[config.mk]
export PLATFORM = asap7
export DESIGN_NAME = sar_search
export DESIGN_NICKNAME = d
export VERILOG_FILES = /design/src/rtl/sar_search_pkg.sv /design/src/rtl/sar_search.sv
export SDC_FILE = /design/constraint.sdc
export NUM_CORES = 1
export LEC_CHECK = 0
export BUFFER_PORTS_ARGS = -buffer_cell BUFx2_ASAP7_75t_R
export CORE_MARGIN = 0.5
export CORE_UTILIZATION = 55
export CORNER = WC
export DETAILED_ROUTE_END_ITERATION = 8
export PLACE_DENSITY = 0.83
export REMOVE_ABC_BUFFERS = 1
export SYNTH_ARGS = -nofsm -noshare
export SYNTH_HDL_FRONTEND = slang
export SYNTH_SLANG_ARGS = --single-unit
[constraint.sdc]
# times in ps, capacitances in fF
create_clock -name clk_i -period 460 [get_ports clk_i]
set_input_delay 23 -clock clk_i [delete_from_list [all_inputs] [get_ports clk_i]]
set_output_delay 23 -clock clk_i [all_outputs]
set_load 1 [all_outputs]
[src/rtl/sar_search_pkg.sv]
// sar_search_pkg
//   Shared declarations for the successive-approximation search block:
//   the controller state enum, the default operand width and the helper
//   that sizes the step counter.
package sar_search_pkg;

   typedef enum logic [1:0] {
      IDLE  = 2'd0,
      TEST  = 2'd1,
      CHECK = 2'd2,
      DONE  = 2'd3
   } state_e;

   localparam int unsigned W_DEF = 4;

   // A search uses at most W TEST compares plus one CHECK compare,
   // so the counter has to hold values 0..W+1.
   function automatic int unsigned steps_w(input int unsigned w);
      return $clog2(w + 2);
   endfunction

endpackage

[src/rtl/sar_search.sv]
// sar_search
//   Successive-approximation controller. Drives the trial operand of an
//   external combinational comparator and narrows down the unknown value
//   one bit per cycle, MSB first, with early exit on an equal flag and a
//   final CHECK compare once all bits are decided.
//   Ports:
//     clk_i, rst_i   : clock, synchronous active-high reset
//     start_i        : request a search (only looked at in IDLE)
//     trial_o        : operand presented to the comparator
//     greater_i/equal_i/smaller_i : comparator flags for trial_o
//     busy_o         : search in progress (TEST or CHECK)
//     done_o         : one-cycle completion pulse
//     result_o/found_o/error_o/steps_o : outcome, held until next start
module sar_search
   import sar_search_pkg::*;
#(
   parameter  int unsigned W  = W_DEF,
   localparam int unsigned SW = steps_w(W)
) (
   input  logic          clk_i,
   input  logic          rst_i,
   input  logic          start_i,
   output logic [W-1:0]  trial_o,
   input  logic          greater_i,
   input  logic          equal_i,
   input  logic          smaller_i,
   output logic          busy_o,
   output logic          done_o,
   output logic [W-1:0]  result_o,
   output logic          found_o,
   output logic          error_o,
   output logic [SW-1:0] steps_o
);

   localparam int unsigned KW = (W > 1) ? $clog2(W) : 1;

   state_e          state_q, state_d;
   logic [W-1:0]    acc_q,   acc_d;
   logic [KW-1:0]   k_q,     k_d;
   logic [SW-1:0]   cnt_q,   cnt_d;
   logic [W-1:0]    res_q,   res_d;
   logic            fnd_q,   fnd_d;
   logic            err_q,   err_d;
   logic [SW-1:0]   stp_q,   stp_d;
   logic [W-1:0]    probe;

   function automatic logic flags_onehot(input logic g, input logic e, input logic s);
      return ({g, e, s} == 3'b100) || ({g, e, s} == 3'b010) || ({g, e, s} == 3'b001);
   endfunction

   // Candidate value with the bit under test set.
   assign probe = acc_q | (W'(1) << k_q);

   // State and datapath registers.
   always_ff @(posedge clk_i) begin
      if (rst_i) begin
         state_q <= IDLE;
         acc_q   <= '0;
         k_q     <= '0;
         cnt_q   <= '0;
         res_q   <= '0;
         fnd_q   <= 1'b0;
         err_q   <= 1'b0;
         stp_q   <= '0;
      end else begin
         state_q <= state_d;
         acc_q   <= acc_d;
         k_q     <= k_d;
         cnt_q   <= cnt_d;
         res_q   <= res_d;
         fnd_q   <= fnd_d;
         err_q   <= err_d;
         stp_q   <= stp_d;
      end
   end

   // Next-state and datapath update. The reported outcome is written on
   // the transition into DONE so it is already valid during the pulse.
   always_comb begin
      state_d = state_q;
      acc_d   = acc_q;
      k_d     = k_q;
      cnt_d   = cnt_q;
      res_d   = res_q;
      fnd_d   = fnd_q;
      err_d   = err_q;
      stp_d   = stp_q;
      unique case (state_q)
         IDLE: begin
            if (start_i) begin
               state_d = TEST;
               acc_d   = '0;
               k_d     = KW'(W - 1);
               cnt_d   = '0;
               res_d   = '0;
               fnd_d   = 1'b0;
               err_d   = 1'b0;
               stp_d   = '0;
            end
         end
         TEST: begin
            cnt_d = cnt_q + SW'(1);
            if (!flags_onehot(greater_i, equal_i, smaller_i)) begin
               state_d = DONE;
               err_d   = 1'b1;
               res_d   = acc_q;
               stp_d   = cnt_d;
            end else if (equal_i) begin
               state_d = DONE;
               acc_d   = probe;
               fnd_d   = 1'b1;
               res_d   = probe;
               stp_d   = cnt_d;
            end else begin
               if (smaller_i) acc_d = probe;
               if (k_q == '0) state_d = CHECK;
               else           k_d     = k_q - KW'(1);
            end
         end
         CHECK: begin
            cnt_d   = cnt_q + SW'(1);
            state_d = DONE;
            res_d   = acc_q;
            stp_d   = cnt_d;
            if (!flags_onehot(greater_i, equal_i, smaller_i)) err_d = 1'b1;
            else if (equal_i)                                 fnd_d = 1'b1;
         end
         DONE: begin
            state_d = IDLE;
         end
         default: state_d = IDLE;
      endcase
   end

   // Outputs.
   always_comb begin
      trial_o = '0;
      busy_o  = 1'b0;
      done_o  = 1'b0;
      unique case (state_q)
         TEST:    begin trial_o = probe; busy_o = 1'b1; end
         CHECK:   begin trial_o = acc_q; busy_o = 1'b1; end
         DONE:    done_o = 1'b1;
         default: ;
      endcase
   end

   assign result_o = res_q;
   assign found_o  = fnd_q;
   assign error_o  = err_q;
   assign steps_o  = stp_q;

endmodule
==> summary.md <==
The flow ran to the end, and the final reports show no timing, DRC or antenna violations. The tools report the clock latency on the worst-skew pair as 68 ps. The clock drives 20 sinks.

For the post-DP HPWL, the log shows 232 um. The die is 6.87 um tall. For this run, the top clock speed supported by timing is 2310 MHz.

The critical path is of the flop to primary output type. The final global-route overflow total is 0, and the number of different library cells in the post-synthesis netlist is 33. For the CTS H-tree depth, the log shows 1. Ranked by total cell area, the synthesized netlist is headed by DFFHQNx1_ASAP7_75t_R, AOI21x1_ASAP7_75t_R, INVx1_ASAP7_75t_R.

Clock input transition at the sequential cells of the worst setup and hold paths: 54 ps. Across all layers, the routed design uses 1255 vias. Of the post-synthesis cell area, the dominant cell type holds 30.8%.

The run gives 32.8 um^2 as the total core area. The initial utilization of the core area, before any placement, comes to 57.8%. For the finished layout, the period the worst path requires is 433 ps. The filler cell count in the final layout is 180, and the number of placed I/O pins is 21. The total power divided by cell area was 6030 nW/um^2; the data arrival at the endpoint of the critical path was 410 ps. Of the available clock period, the critical path in the final layout requires 94.1%. The finished cells cover 20.6 um^2. The number of register bits inferred by synthesis is 20. The share of synthesized cell area in full adder, half adder and majority cells was 0%. The kind of end point of the critical path was a primary output. In the layout the commonest cells are BUFx2_ASAP7_75t_R, INVx1_ASAP7_75t_R, DFFHQNx1_ASAP7_75t_R, OR3x1_ASAP7_75t_R, AOI21x1_ASAP7_75t_R. The number of warnings reported in the yosys synthesis log is 1. The first detailed-routing pass took 2 iterations. Sequential cells burn 44.5% of the power.

Headroom to the max-slew limit came out at 55.4%. The buffer levels on the longest clock path was 2; the sequential fraction of the synthesis area was 30.8%. The internal power component is 0.0800 mW. Summed over all instances, the cell type with the most area after synthesis is DFFHQNx1_ASAP7_75t_R.

In this run, the clock network consumes 16.7% of the power. The tools report the clock root buffer as BUFx2_ASAP7_75t_R. The simple-gate portion of the synthesized area was 22.1%. In this run the static leakage power is 237 nW. For this run, the number of standard cells in the final layout without fillers is 202. During placement, the flow inserted port buffers numbering 20. Global routing consumed, over all layers together, 7.68% of the routing resources. Count of endpoints failing setup in the final report: 0.

Summing the areas of all xor and xnor instances in the mapped netlist gives 5.08% of the synthesized area. The run gives 0 as the max-slew violation count. The path type of the worst min-delay path is input pin to flop. Weighted congestion at the end of routability-driven global placement: 0.491. TritonCTS built the clock tree. The die area was 47.1 um^2; the standard-cell row count was 21. Once detail routing completed, the nets flagged for antenna violations numbered 0. The run gives 0 as the detailed-route DRC error count. From synthesis to final layout, the design area changed by 9.01%.

The final count of hold timing violations is 0, and the count of maximum capacitance violations is 0. Measured along the x axis, the die boundary spans 6.87 um. TritonCTS created 3 clock buffers. The data required time at the worst endpoint is 437 ps. The run gives 5.67 ps as the maximum clock skew at final layout. The library cell used most frequently in the layout, excluding fill and tap cells, is BUFx2_ASAP7_75t_R. In this run the post-CTS setup repair buffer count came out at 0. Dividing the detail-routed wire length by the instance count gives 1.41 um. In this run the cell area of the synthesized design comes to 18.9 um^2. The logs give 0.0442 mW for the total net switching power and 167 for the layout net count.

STA classifies the critical path startpoint as a flop. For the wire length on M3, the log shows 143 um. The first global-routing pass estimated 481 um of wire.

For the via count of the first global-routing pass, the log shows 1164. After technology mapping, the gate count stands at 147. In this run the top signal layer used is M5. Dominant combinational cell family by area after synthesis: compound AO/OA/AOI/OAI gates.

For this block, wires on M2 add up to 114 um. The mean number of vias per cell was 6.21. After detailed placement, the total cell area comes to 20.2 um^2.

The worst voltage drop across the vdd grid is 3.95 mV. The synthesized netlist devotes 28.0% of its cell area to compound gates. The number of antenna diodes in the final layout is 0. The total placed cells including tap cells was 197; the maximum fanout along the worst path was 9.

Entering global routing, the biggest net connects 15 pins. For the pin with the worst max-slew slack, the measured transition is 143 ps. After routing, the total negative slack on setup checks comes to 0 ps.

Detailed routing placed a total of 23 um of wire on M4. The starting DRC count in detailed routing is 45. Setup repair after global routing left no endpoint under its margin. The share of final-layout standard cells stronger than drive strength 1 is 38.1%.

Net switching is 35.5% of the power. The average cell area after synthesis is 0.129 um^2. The total wire length was 284 um. Per report_power, the combinational group accounts for 38.8% of the total.
==> final timing paths <==
path	start	end	slack, ps	cells past startpoint
worst max-delay path	state_q[0]	trial_o[2]	27	5
worst min-delay path	rst_i	steps_o[2]	0.7	2
worst max register to register	state_q[1]	steps_o[0]	73	4
worst min register to register	acc_q[1]	acc_q[1]	93	1
==> per-stage QoR <==
step	hold slack [ps]	setup WS [ps]	power, mW	utilization, %
after floorplan	14.3	54.2	0.0952	-
after global placement	77.4	63.2	0.105	61.7
after detailed placement	78.1	55.7	0.106	61.7
after CTS	0.289	1.80	0.125	62.9
after global routing	0.0823	15.8	0.128	63.0
final	0.712	27.1	0.124	63.0
==> power by group through the flow <==
stage | clock network (mW) | registers (mW) | logic (mW)
after detailed placement | 0 | 0.0572 | 0.0484
final | 0.0207 | 0.0554 | 0.0483
after global routing | 0.0216 | 0.0559 | 0.0506
after CTS | 0.0207 | 0.0553 | 0.0486
after global placement | 0 | 0.0569 | 0.0479
after floorplan | 0 | 0.0570 | 0.0381
==> synthesized netlist by cell type, drive strengths merged <==
cell    number
INV         24
DFFHQN      20
BUF         14
OR3         10
AOI21        9
NOR2         9
AND2         8
NAND2        8
AO32         6
OAI22        6
OA21         4
XNOR2        4
AO21         3
OA211        3
AND3         2
AO221        2
AOI221       2
OA31         2
OR2          2
OR4          2
XOR2         2
AO31         1
AOI211       1
NOR3         1
OAI21        1
OR5          1
==> state kept, by name, indices dropped and copies added, names as in the netlist <==
register  count
acc_q         4
result_o      4
cnt_q         3
steps_o       3
k_q           2
state_q       2
error_o       1
found_o       1
==> cell families after synthesis <==
logic type	Yosys count
AO/OA/AOI/OAI	40
buffers and inverters	38
XOR/XNOR	6
AND/OR/NAND/NOR	43
flip-flops	20
==> worst max-delay path, cell delays in order (launching register included) <==
cell and delay [ps]:
DFFHQNx2_ASAP7_75t_R 144, BUFx2_ASAP7_75t_R 63, INVx2_ASAP7_75t_R 32, NAND2x2_ASAP7_75t_R 31, OAI22x1_ASAP7_75t_R 32, BUFx2_ASAP7_75t_R 36
==> what timing repair did <==
action | in CTS | in global routing
endpoints found under the setup margin | 0 | 4
endpoints found under the hold margin | 1 | 0
hold buffers | 1 | 0
resized for setup | 0 | 1
==> layer usage <==
layer	up-vias	global-route usage, %
M1	521	-
M2	671	17.7
M3	57	16.2
M4	6	2.08
M5	0	1.18
M6	0	0
M7	-	0
==> area by class of cell <==
cell class / count / area [um^2] / area share [%]
clock buffers: 4 / 0.335 / 1.63
inverters: 24 / 1.09 / 5.30
multi-input cells: 89 / 10.5 / 50.7
flip-flops and latches: 20 / 5.85 / 28.3
well taps: 42 / 1.22 / 5.94
repair buffers: 23 / 1.68 / 8.13
Note: power is estimated with default switching activity, not from simulation.
